## config.mk

```make
export PLATFORM = ihp-sg13g2
export DESIGN_NAME = request_scheduler_flat
export DESIGN_NICKNAME = d
export VERILOG_FILES = /design/src/rtl/request_scheduler_if.sv /design/src/rtl/request_scheduler.sv /design/src/flat_wrapper.sv
export SDC_FILE = /design/constraint.sdc
export NUM_CORES = 1
export LEC_CHECK = 0
export ABC_AREA = 1
export BUFFER_PORTS_ARGS = -buffer_cell sg13g2_buf_2
export CAP_MARGIN = 25
export CORE_MARGIN = 22
export CORE_UTILIZATION = 54
export CTS_CLUSTER_SIZE = 6
export DETAILED_ROUTE_END_ITERATION = 10
export HOLD_SLACK_MARGIN = 0.03
export PLACE_DENSITY = 0.85
export SETUP_SLACK_MARGIN = 0.2
export SKIP_CTS_REPAIR_TIMING = 1
export SLEW_MARGIN = 30
export SYNTH_ARGS = -nofsm -noshare
export SYNTH_HDL_FRONTEND = slang
export SYNTH_SLANG_ARGS = --single-unit
```

## constraint.sdc

```tcl
create_clock -name clk10hz -period 2.25 [get_ports clk10hz]
set_input_delay 0.3375 -clock clk10hz [delete_from_list [all_inputs] [get_ports clk10hz]]
set_output_delay 0.3375 -clock clk10hz [all_outputs]
set_load 0.03 [all_outputs]
```

## src/rtl/request_scheduler_if.sv

```systemverilog
// Call-button / controller-feedback bundle between the elevator front panel,
// the request scheduler and the controller.
interface request_scheduler_if #(
  parameter int F_N = 8
);
  logic [F_N-1:0] call_btn;
  logic [7:0]     curr_floor;
  logic [3:0]     state;
  logic [2:0]     req;
  logic [F_N-1:0] pending;
  logic [7:0]     pending_cnt;

  modport master (
    output call_btn, curr_floor, state,
    input  req, pending, pending_cnt
  );

  modport slave (
    input  call_btn, curr_floor, state,
    output req, pending, pending_cnt
  );
endinterface

```

## src/rtl/request_scheduler.sv

```systemverilog
// Latches floor calls as pending requests, clears them while the door is open
// at that floor, and derives the {go_up, go_down, open_door} request vector.
module request_scheduler #(
  parameter int F_N = 8
) (
  input  logic            clk10hz,
  input  logic            rst,
  request_scheduler_if.slave bus
);

  typedef enum logic [3:0] {
    ST_INIT       = 4'd0,
    ST_UP         = 4'd1,
    ST_DOWN       = 4'd2,
    ST_UP_OPEN    = 4'd3,
    ST_UP_CLOSE   = 4'd4,
    ST_DOWN_OPEN  = 4'd5,
    ST_DOWN_CLOSE = 4'd6
  } ctrl_state_e;

  logic [F_N-1:0] s1, s2, s2_d;
  logic [F_N-1:0] rise;
  logic [F_N-1:0] clr;
  logic [F_N-1:0] pending_q, pend_next;
  logic [7:0]     cnt_q, cnt_next;
  logic           door_open;
  logic           open_here, up_any, down_any;

  // NOTE: sequential state uses non-blocking assignments so every flop in the
  // synchronizer chain samples its predecessor's pre-edge value.
  always_ff @(posedge clk10hz or posedge rst) begin
    if (rst) begin
      s1        <= '0;
      s2        <= '0;
      s2_d      <= '0;
      pending_q <= '0;
      cnt_q     <= '0;
    end else begin
      s1        <= bus.call_btn;
      s2        <= s1;
      s2_d      <= s2;
      pending_q <= pend_next;
      cnt_q     <= cnt_next;
    end
  end

  assign rise = s2 & ~s2_d;

  // NOTE: every variable gets a default before the loop so no latch is inferred.
  always_comb begin
    door_open = (bus.state == ST_UP_OPEN) || (bus.state == ST_DOWN_OPEN);
    clr       = '0;
    pend_next = '0;
    cnt_next  = '0;
    open_here = 1'b0;
    up_any    = 1'b0;
    down_any  = 1'b0;
    // An out-of-range floor matches no index, so it never clears and every
    // pending floor reads as "below", steering recovery downward.
    for (int i = 0; i < F_N; i++) begin
      clr[i]       = door_open && (bus.curr_floor == 8'(i));
      pend_next[i] = (pending_q[i] | rise[i]) & ~clr[i];
      cnt_next     = cnt_next + 8'(pend_next[i]);
      if (bus.curr_floor == 8'(i)) open_here = open_here | pending_q[i];
      if (8'(i) > bus.curr_floor)  up_any    = up_any    | pending_q[i];
      if (8'(i) < bus.curr_floor)  down_any  = down_any  | pending_q[i];
    end
  end

  assign bus.req         = {up_any, down_any, open_here};
  assign bus.pending     = pending_q;
  assign bus.pending_cnt = cnt_q;

endmodule

```

## src/flat_wrapper.sv

```systemverilog
// flat-port wrapper written by rule: the top's interface ports become plain ports
module request_scheduler_flat 
#(
  parameter int F_N = 8
)
  (clk10hz, rst, bus_call_btn, bus_curr_floor, bus_state, bus_req, bus_pending, bus_pending_cnt);
  request_scheduler_if #(.F_N(F_N)) bus_i ();
  input  logic clk10hz;
  input  logic rst;
  input wire logic [$bits(bus_i.call_btn)-1:0] bus_call_btn;
  input wire logic [$bits(bus_i.curr_floor)-1:0] bus_curr_floor;
  input wire logic [$bits(bus_i.state)-1:0] bus_state;
  output wire logic [$bits(bus_i.req)-1:0] bus_req;
  output wire logic [$bits(bus_i.pending)-1:0] bus_pending;
  output wire logic [$bits(bus_i.pending_cnt)-1:0] bus_pending_cnt;
  assign bus_i.call_btn = bus_call_btn;
  assign bus_i.curr_floor = bus_curr_floor;
  assign bus_i.state = bus_state;
  assign bus_req = bus_i.req;
  assign bus_pending = bus_i.pending;
  assign bus_pending_cnt = bus_i.pending_cnt;
  request_scheduler #(.F_N(F_N)) u_core (.clk10hz(clk10hz), .rst(rst), .bus(bus_i));
endmodule
```

==> flow_metrics.py, run 1 <==
metrics = {
    "drt": {
        "totalWireLength_um": 5030,
        "metal4_length_um": 205,
        "dr.pass1.iters": 4,
        "vias_per_cell": 5.66,
        "route.metal3.wl_um": 2250,
        "ant_nets": 0,
        "drtIter0Drc": 96,
        "detail_route.wl_per_cell_um": 21.7,
        "drc": 0,
        "num_vias": 1312,
        "drt-metal2-wl_um": 2570,
    },
    "global_route": {
        "grt_overflow": 0,
        "grt.total_usage_pct": 5.25,
        "antenna_found_initial": 0,
        "grt_pass1_wl_um": 8090,
        "grt_use_metal4_pct": 0,
        "grt_pass1_vias": 1289,
        "grt_use_metal3_pct": 7.92,
        "grt_max_degree": 9,
        "gr-max-usage-layer": "Metal2",
        "grtUsagemetal2_pct": 13.9,
    },
    "critical_path": {
        "cp.arrival_ps": 1880,
        "crit_path_top_delay_cell": "nand3_1",
        "reg2reg_slack_ps": 750,
        "crit_path_start": "bus_curr_floor[7]",
        "critical_path.endpoint": "u_core.bus.pending_cnt[2]",
        "worst-path-buf-inv": 1,
        "rr_endpoint": "u_core.bus.pending_cnt[2]",
        "cpPeakStageDelay_ps": 170,
        "cp_common_cell": "nor2_1",
        "path_delay_family": "simple AND/OR/NAND/NOR gates",
        "worst_r2r_path_depth": 12,
        "cp-end-kind": "flip-flop",
        "crit_required_ps": 2350,
        "crit_cells": 15,
        "timing_worst_setup_path_type": "input port to flip-flop",
        "crit_chain": "buf_2 -> nor3_2 -> nand2_2 -> nor2_2 -> nand2b_1 -> nor2_1 -> nor2b_2 -> nand3_1 -> nand3_1 -> nor2_1 -> a21oi_1 -> xnor2_1 -> nor2b_1 -> nor2b_1 -> nor2_1",
        "startpoint_type": "input port",
        "path_max_fanout": 4,
        "r2r_start": "u_core.bus.pending[2]",
    },
    "cts": {
        "clock_sinks": 36,
        "numCtsBuffers": 9,
        "htreeDepth": 3,
        "clock_latency_ps": 220,
        "clockBufferDepth": 2,
        "path_clk_slew_ps": 40,
        "cts_root_buffer": "buf_4",
        "cts_tree": "built",
    },
    "timing": {
        "tightest_slew_ps": 262,
        "fin_crit_ps": 1780,
        "hold_viol": 0,
        "drv_slew": 0,
        "rsz0062_at_grt": "false",
        "hold_ws_ps": 191,
        "slew_headroom_pct": 89.5,
        "drv_fanout": 0,
        "clock.fmax_ghz": 0.563,
        "tns_ps": 0,
        "clock_skew_ps": 2.90,
        "min_period_over_period_pct": 79.0,
        "setup_violations": 0,
    },
    "finish": {
        "multi_input_area_um2": 1040,
        "syn_to_final_growth_pct": 16.0,
        "num-nets-final": 252,
        "design_area_um2": 3530,
        "final_cells": 232,
        "num_antenna_cells": 0,
        "drive_above_1_share_pct": 28.4,
        "fillers": 262,
        "seq_area_um2": 1760,
    },
    "placement": {
        "place_inst": 219,
        "place_congestion": 0.499,
        "place_area_um2": 3380,
        "portBuffers": 36,
        "dp_hpwl_um": 4100,
    },
    "floorplanning": {
        "rows": 19,
        "die_area_um2": 14200,
        "die_w_um": 119,
        "tap_cells": 0,
        "io_pins": 41,
        "core_um2": 5380,
        "start_util_pct": 56.6,
        "die_y_um": 119,
    },
    "synth": {
        "postSynthAreaPerCell_um2": 16.7,
        "ys_types": 27,
        "synth_area_um2": 3040,
        "synthCells": 182,
        "yosys_warnings": 1,
        "synth_seq_area_share_pct": 58.0,
        "ys_ff_latch": 36,
    },
    "power_and_ir_drop": {
        "switchingPower_mw": 0.176,
        "p_comb_share_pct": 4.6,
        "powerDensity_nw_per_um2": 340,
        "p_int_mw": 1.02,
        "swShare_pct": 14.7,
        "p_leak_nw": 136,
        "vdd_drop_max_v": 0.00301,
        "finalPower_mw": 1.20,
        "p_seq_share_pct": 71.4,
        "power_frac_clock_pct": 24.1,
    },
    "status": {
        "status": "finished clean",
    },
    "flow_run": {
        "drv_cap": 0,
    },
    "min_path": {
        "hp-class": "flip-flop to flip-flop",
    },
}
==> flip-flops by register name, indices dropped and copies added (netlist names) <==
register / flops
u_core.bus.pending: 8
u_core.s1: 8
u_core.s2: 8
u_core.s2_d: 8
u_core.bus.pending_cnt: 4
==> worst min-delay path by stage <==
stage,cells past startpoint,to,start,slack [ps]
2_1_floorplan,0,u_core.s2[0],u_core.s1[0],180
3_3_place_gp,0,u_core.s2[5],u_core.s1[5],180
3_5_place_dp,0,u_core.s2[3],u_core.s1[3],180
4_1_cts,0,u_core.s2[3],u_core.s1[3],200
5_1_grt,1,u_core.s1[1],bus_call_btn[1],180
6_report,0,u_core.s2[3],u_core.s1[3],190
==> worst reg2reg max path, stage delays in order, from the launching register on <==
cell and delay, ps:
dfrbpq_1 220, inv_1 70, o21ai_1 50, nor2b_2 170, nand3_1 150, nand3_1 120
nand3_1 140, nand3_1 80, nand3_1 120, a21oi_2 120, nor2b_1 60, nor2b_1 70
nor2_1 40
==> cell usage after synthesis <==
cell	instances	area, um^2
nor2_2	4	43.5
nand2_2	6	65.3
inv_1	31	169
a21oi_2	3	43.5
nand2_1	8	58.1
nand4_1	2	21.8
xor2_1	1	14.5
inv_2	2	14.5
nand2b_2	1	14.5
nor3_1	4	36.3
nand2b_1	7	63.5
xnor2_1	2	29.0
nand3b_1	1	12.7
nor2b_1	3	27.2
nor2_1	14	102
a21o_1	2	25.4
nand3_1	18	163
nor3_2	3	49.0
a221oi_1	3	43.5
o21ai_1	7	63.5
nor2b_2	2	25.4
dfrbpq_1	36	1760
buf_1	7	50.8
tielo	1	7.26
a21oi_1	8	72.6
a22oi_1	5	54.2
and2_1	1	9.07
==> final cells by class <==
type	instances	area share [%]
Inverter	33	5.19
Sequential cell	36	50.0
Clock inverter	4	0.617
Multi-Input combinational cell	105	29.4
Clock buffer	9	3.70
Tie cell	4	0.823
Timing Repair Buffer	41	10.3
==> cells in the final DEF (no fill, tap or decap), drive strengths merged <==
master and n:
buf 50, inv 37, dfrbpq 36, nand3 18, nor2 18, nand2 14
a21oi 11, nand2b 8, o21ai 7, nor3 7, a22oi 5, nor2b 5
tielo 4, a221oi 3, xnor2 2, a21o 2, nand4 2, nand3b 1
and2 1, xor2 1
==> stage by stage <==
stage | setup slack [ps] | utilization (%)
after floorplan | 577 | -
after global placement | 302 | 62.8
after detailed placement | 273 | 62.8
after CTS | 504 | 65.6
after global routing | 280 | 65.6
final | 474 | 65.6
==> cell families (layout without fill, tap and decap cells) <==
logic type / Yosys count / in the layout / synth area share [%]
simple gates: 74 / 74 / 22.7
flops: 36 / 36 / 58.0
xor+xnor: 3 / 3 / 1.43
other cells: 1 / 4 / 0.239
compound gates: 28 / 28 / 9.95
buf+inv: 40 / 87 / 7.69
==> power by group through the flow <==
| stage | combinational [mW] | sequential (mW) | clock, mW |
|---|---|---|---|
| floorplan | 0.0290 | 0.866 | 0 |
| global placement | 0.0536 | 0.863 | 0 |
| detailed placement | 0.0546 | 0.864 | 0 |
| CTS | 0.0549 | 0.856 | 0.295 |
| global route | 0.0606 | 0.857 | 0.319 |
| finish | 0.0547 | 0.856 | 0.289 |
==> metal layers <==
metal   part of all wire [%]  vias to the layer above
Metal5                     0                        -
Metal1                     -                      705
Metal3                    45                       38
Metal2                    51                      569
Metal4                   4.1                        0
(Power assumes the default switching activity.)
==> run 2, diff against run 1 <==
Clock period 2.25 ns to 1.7 ns, I/O delays scaled along.
==> flow_metrics.py, run 2 (same netlist as run 1, synthesis figures left out) <==
metrics = {
    "critical_path": {
        "crit_cells": 19,
        "startpoint_type": "input port",
        "crit_required_ps": 1800,
        "crit_path_top_delay_cell": "nor3_2",
        "cp.arrival_ps": 1750,
        "crit_chain": "buf_16 -> nor3_2 -> nand3_1 -> buf_4 -> nor3_2 -> nor2_2 -> nand2_2 -> nand2_2 -> nand2_2 -> nand3_1 -> buf_4 -> nand3_1 -> buf_1 -> inv_2 -> a21oi_2 -> xnor2_1 -> nor2b_1 -> nor2b_1 -> nor2_1",
        "path_delay_family": "simple AND/OR/NAND/NOR gates",
        "reg2reg_slack_ps": 160,
        "worst-path-buf-inv": 5,
        "timing_worst_setup_path_type": "input port to flip-flop",
        "cp-end-kind": "flip-flop",
        "worst_r2r_path_depth": 15,
        "path_max_fanout": 4,
        "cpPeakStageDelay_ps": 120,
    },
    "cts": {
        "path_clk_slew_ps": 40,
        "numCtsBuffers": 9,
        "clockBufferDepth": 2,
        "clock_sinks": 36,
        "htreeDepth": 3,
        "cts_root_buffer": "buf_4",
        "clock_latency_ps": 210,
        "cts_tree": "built",
    },
    "global_route": {
        "grt_pass1_vias": 1393,
        "grt.total_usage_pct": 5.62,
        "grt_pass1_wl_um": 8580,
        "grt_overflow": 0,
        "grt_max_degree": 9,
        "antenna_found_initial": 0,
    },
    "drt": {
        "drtIter0Drc": 64,
        "totalWireLength_um": 5780,
        "vias_per_cell": 5.57,
        "metal4_length_um": 211,
        "ant_nets": 0,
        "detail_route.wl_per_cell_um": 21.7,
        "dr.pass1.iters": 4,
        "num_vias": 1482,
        "drc": 0,
        "drt-metal2-wl_um": 3160,
        "route.metal3.wl_um": 2420,
    },
    "floorplanning": {
        "core_um2": 5380,
        "tap_cells": 0,
        "die_y_um": 119,
        "die_w_um": 119,
        "io_pins": 41,
        "start_util_pct": 56.6,
        "rows": 19,
        "die_area_um2": 14200,
    },
    "finish": {
        "drive_above_1_share_pct": 30.5,
        "num-nets-final": 286,
        "design_area_um2": 3920,
        "num_antenna_cells": 0,
        "final_common_cell": "dfrbpq_1",
        "fillers": 245,
        "final_cell_mix": "36 x dfrbpq_1, 35 x buf_2, 34 x buf_1, 33 x inv_1, 18 x nand3_1",
        "syn_to_final_growth_pct": 28.7,
        "seq_area_um2": 1760,
        "multi_input_area_um2": 1080,
    },
    "placement": {
        "dp_hpwl_um": 4460,
        "place_area_um2": 3540,
        "place_congestion": 0.502,
        "portBuffers": 36,
    },
    "timing": {
        "drv_slew": 0,
        "setup_violations": 0,
        "tns_ps": 0,
        "rsz0062_at_grt": "true",
        "min_period_over_period_pct": 97.0,
        "clock_skew_ps": 3.08,
        "slew_headroom_pct": 91.2,
        "hold_viol": 0,
        "clock.fmax_ghz": 0.606,
        "fin_crit_ps": 1650,
        "tightest_slew_ps": 221,
        "drv_fanout": 0,
    },
    "status": {
        "status": "finished clean",
    },
    "min_path": {
        "hp-class": "input port to flip-flop",
        "min_path_cells": 1,
    },
    "flow_run": {
        "drv_cap": 0,
    },
    "power_and_ir_drop": {
        "finalPower_mw": 1.61,
        "vdd_drop_max_v": 0.00621,
        "p_leak_nw": 119,
        "powerDensity_nw_per_um2": 410,
    },
}
[run 2: changes by cell type in the layout (fill, tap and decap cells not counted), moves of 2 or more]
| cell | previous run | this run |
|---|---|---|
| nor2_1 | 14 | 11 |
| nor2_2 | 4 | 7 |
| inv_2 | 2 | 4 |
| nor3_1 | 4 | 2 |
| inv_1 | 35 | 33 |
| buf_8 | 0 | 3 |
| buf_1 | 5 | 34 |
| nor3_2 | 3 | 5 |
| buf_4 | 9 | 11 |
[run 2: worst register-to-register path: stages, from the launching register on]
cell and delay, ps:
dfrbpq_1 220, a21oi_1 130, nand2b_2 120, nand2_2 70
nand2_2 60, nand2_2 70, nand3_1 50, buf_4 110
buf_8 70, nand3_1 60, nand3_1 70, nand3_1 130
a21oi_2 120, nor2b_1 50, nor2b_1 60, nor2_1 40
[run 2: report_power, final]
part | internal (mW) | switching [mW]
registers | 1.13 | 0.00577
logic | 0.0385 | 0.0499
clock network | 0.201 | 0.184
total | 1.37 | 0.240
[run 2: per-layer routing]
metal	up-vias	global-route usage, %	share of wire (%)
Metal1	778	-	-
Metal2	663	15.3	55
Metal3	41	8.12	42
Metal4	0	0	3.6
Metal5	-	0	0
[run 2: final cells by class]
type / count / area share, %
Clock buffer: 9 / 3.33
Clock inverter: 4 / 0.556
Inverter: 33 / 4.77
Multi-Input combinational cell: 105 / 27.5
Sequential cell: 36 / 45.0
Tie cell: 4 / 0.741
Timing Repair Buffer: 75 / 18.1
[run 2: per-stage QoR]
step / std cells / utilization [%] / hold WS, ps / setup slack (ps)
global route: 266 / 72.8 / 98.3 / -89.5
detailed placement: 241 / 65.8 / 184 / -143
floorplan: 185 / - / 184 / 112
global placement: 241 / 65.8 / 184 / -43.4
finish: 266 / 72.8 / 125 / 50.9
CTS: 254 / 68.6 / 119 / 66.5
[run 2: path summary, 6_finish.rpt]
path                                        from                         to
max                            bus_curr_floor[3]  u_core.bus.pending_cnt[2]
min                              bus_call_btn[6]               u_core.s1[6]
min in group asynchronous                    rst             u_core.s2_d[7]
max reg2reg                u_core.bus.pending[0]  u_core.bus.pending_cnt[2]
min reg2reg                         u_core.s1[7]               u_core.s2[7]
max in group asynchronous                    rst      u_core.bus.pending[5]
==> run 3, diff against run 2 <==
Settings changed: CORE_UTILIZATION 54 to 58, PLACE_DENSITY 0.85 to unset, PLACE_DENSITY_LB_ADDON set to 0.25.
Clock period 1.7 ns to 1.93 ns, I/O delays scaled along.
==> flow_metrics.py, run 3 (same netlist as run 1, synthesis figures left out) <==
metrics = {
    "critical_path": {
        "crit_required_ps": 2040,
        "r2r_start": "u_core.bus.pending[1]",
        "cp-end-kind": "flip-flop",
        "crit_chain": "buf_16 -> nor3_2 -> nand3_1 -> buf_4 -> nor2_2 -> a21oi_2 -> nand2_2 -> nand3_1 -> nand3_1 -> nand3_1 -> nand3_1 -> nand3_1 -> a21oi_2 -> nor2b_1 -> nor2b_1 -> nor2_1",
        "path_max_fanout": 5,
        "reg2reg_slack_ps": 420,
        "cp.arrival_ps": 1790,
        "cp_common_cell": "nand3_1",
        "worst_r2r_path_depth": 13,
        "timing_worst_setup_path_type": "input port to flip-flop",
        "cpPeakStageDelay_ps": 130,
        "rr_endpoint": "u_core.bus.pending_cnt[2]",
        "crit_path_top_delay_cell": "nor3_2",
        "startpoint_type": "input port",
    },
    "cts": {
        "clock_sinks": 36,
        "clock_latency_ps": 220,
        "numCtsBuffers": 9,
        "path_clk_slew_ps": 40,
        "cts_root_buffer": "buf_4",
        "cts_tree": "built",
        "htreeDepth": 3,
        "clockBufferDepth": 2,
    },
    "power_and_ir_drop": {
        "vdd_drop_max_v": 0.00292,
        "p_leak_nw": 96.7,
        "finalPower_mw": 1.41,
        "powerDensity_nw_per_um2": 379,
    },
    "finish": {
        "fillers": 221,
        "final_common_cell": "dfrbpq_1",
        "num_antenna_cells": 0,
        "multi_input_area_um2": 1070,
        "design_area_um2": 3720,
        "final_cell_mix": "36 x dfrbpq_1, 35 x inv_1, 34 x buf_2, 18 x nand3_1, 18 x buf_1",
        "num-nets-final": 266,
        "drive_above_1_share_pct": 29.3,
        "seq_area_um2": 1760,
        "syn_to_final_growth_pct": 22.1,
    },
    "placement": {
        "portBuffers": 36,
        "place_congestion": 0.529,
        "place_area_um2": 3400,
        "dp_slack_ps": 5.83,
        "dp_hpwl_um": 4180,
    },
    "global_route": {
        "antenna_found_initial": 0,
        "grt.total_usage_pct": 5.65,
        "grt_pass1_wl_um": 8580,
        "grt_pass1_vias": 1395,
        "grt_overflow": 0,
        "grt_max_degree": 9,
    },
    "floorplanning": {
        "start_util_pct": 62.1,
        "die_area_um2": 13600,
        "rows": 18,
        "io_pins": 41,
        "core_um2": 4900,
        "die_y_um": 116,
        "die_w_um": 116,
        "tap_cells": 0,
    },
    "drt": {
        "drt-metal2-wl_um": 2810,
        "vias_per_cell": 5.74,
        "drc": 0,
        "totalWireLength_um": 5460,
        "route.metal3.wl_um": 2370,
        "drtIter0Drc": 112,
        "ant_nets": 0,
        "num_vias": 1413,
        "dr.pass1.iters": 4,
        "metal4_length_um": 281,
        "detail_route.wl_per_cell_um": 22.2,
    },
    "timing": {
        "hold_ws_ps": 155,
        "layout_setup_ws_ps": 247,
        "clock_skew_ps": 2.45,
        "fin_crit_ps": 1680,
        "drv_slew": 0,
        "rsz0062_at_grt": "true",
        "hold_viol": 0,
        "tns_ps": 0,
        "setup_violations": 0,
        "drv_fanout": 0,
        "clock.fmax_ghz": 0.594,
        "tightest_slew_ps": 217,
        "slew_headroom_pct": 91.4,
        "min_period_over_period_pct": 87.2,
    },
    "min_path": {
        "min_from": "bus_call_btn[6]",
        "whs_endpoint": "u_core.s1[6]",
        "min_path_cells": 1,
        "hp-class": "input port to flip-flop",
    },
    "status": {
        "status": "finished clean",
    },
    "flow_run": {
        "drv_cap": 0,
    },
}
==> run 3: cell count changes in the layout (fill, tap and decap cells not counted), moves of 2 or more <==
| cell | change |
|---|---|
| buf_1 | -16 |
| buf_8 | -2 |
| inv_1 | +2 |
| inv_2 | -2 |
==> run 3: worst max-delay path by stage <==
stage,start,to,slack (ps),depth (start not counted)
finish,bus_curr_floor[3],u_core.bus.pending_cnt[2],250,16
CTS,bus_curr_floor[2],u_core.bus.pending_cnt[2],230,16
global route,bus_curr_floor[3],u_core.bus.pending_cnt[2],90,16
global placement,bus_curr_floor[7],u_core.bus.pending_cnt[2],70,15
floorplan,bus_curr_floor[7],u_core.bus.pending_cnt[2],300,14
detailed placement,bus_curr_floor[7],u_core.bus.pending_cnt[2],6,15
==> run 3: cell type report <==
class	count	area share, %
sequential	36	47.5
multi-input combinational	105	28.7
timing repair buffer	55	14.1
inverter	33	4.93
clock buffer	9	3.52
tie	4	0.781
clock inverter	4	0.586
==> run 3: where the power goes <==
part           switching (mW)  internal [mW]
Sequential            0.00474          0.993
Clock                   0.162          0.177
Combinational          0.0424         0.0296
==> run 3: metrics by stage <==
step           instances  util, %
4_1_cts              235     72.5
2_1_floorplan        185        -
3_5_place_dp         222     69.4
6_report             246     75.9
5_1_grt              246     75.9
3_3_place_gp         222     69.4
==> run 3: routing by layer <==
layer | global-route usage (%) | part of all wire, %
Metal4 | 0.347 | 5.1
Metal3 | 8.40 | 43
Metal5 | 0 | 0
Metal2 | 14.7 | 51
==> run 3: critical path, delay by kind of cell <==
kind	cells	cell delay, ps
AND/OR/NAND/NOR	12	1130
AO/OA/AOI/OAI	2	200
buffers and inverters	2	160
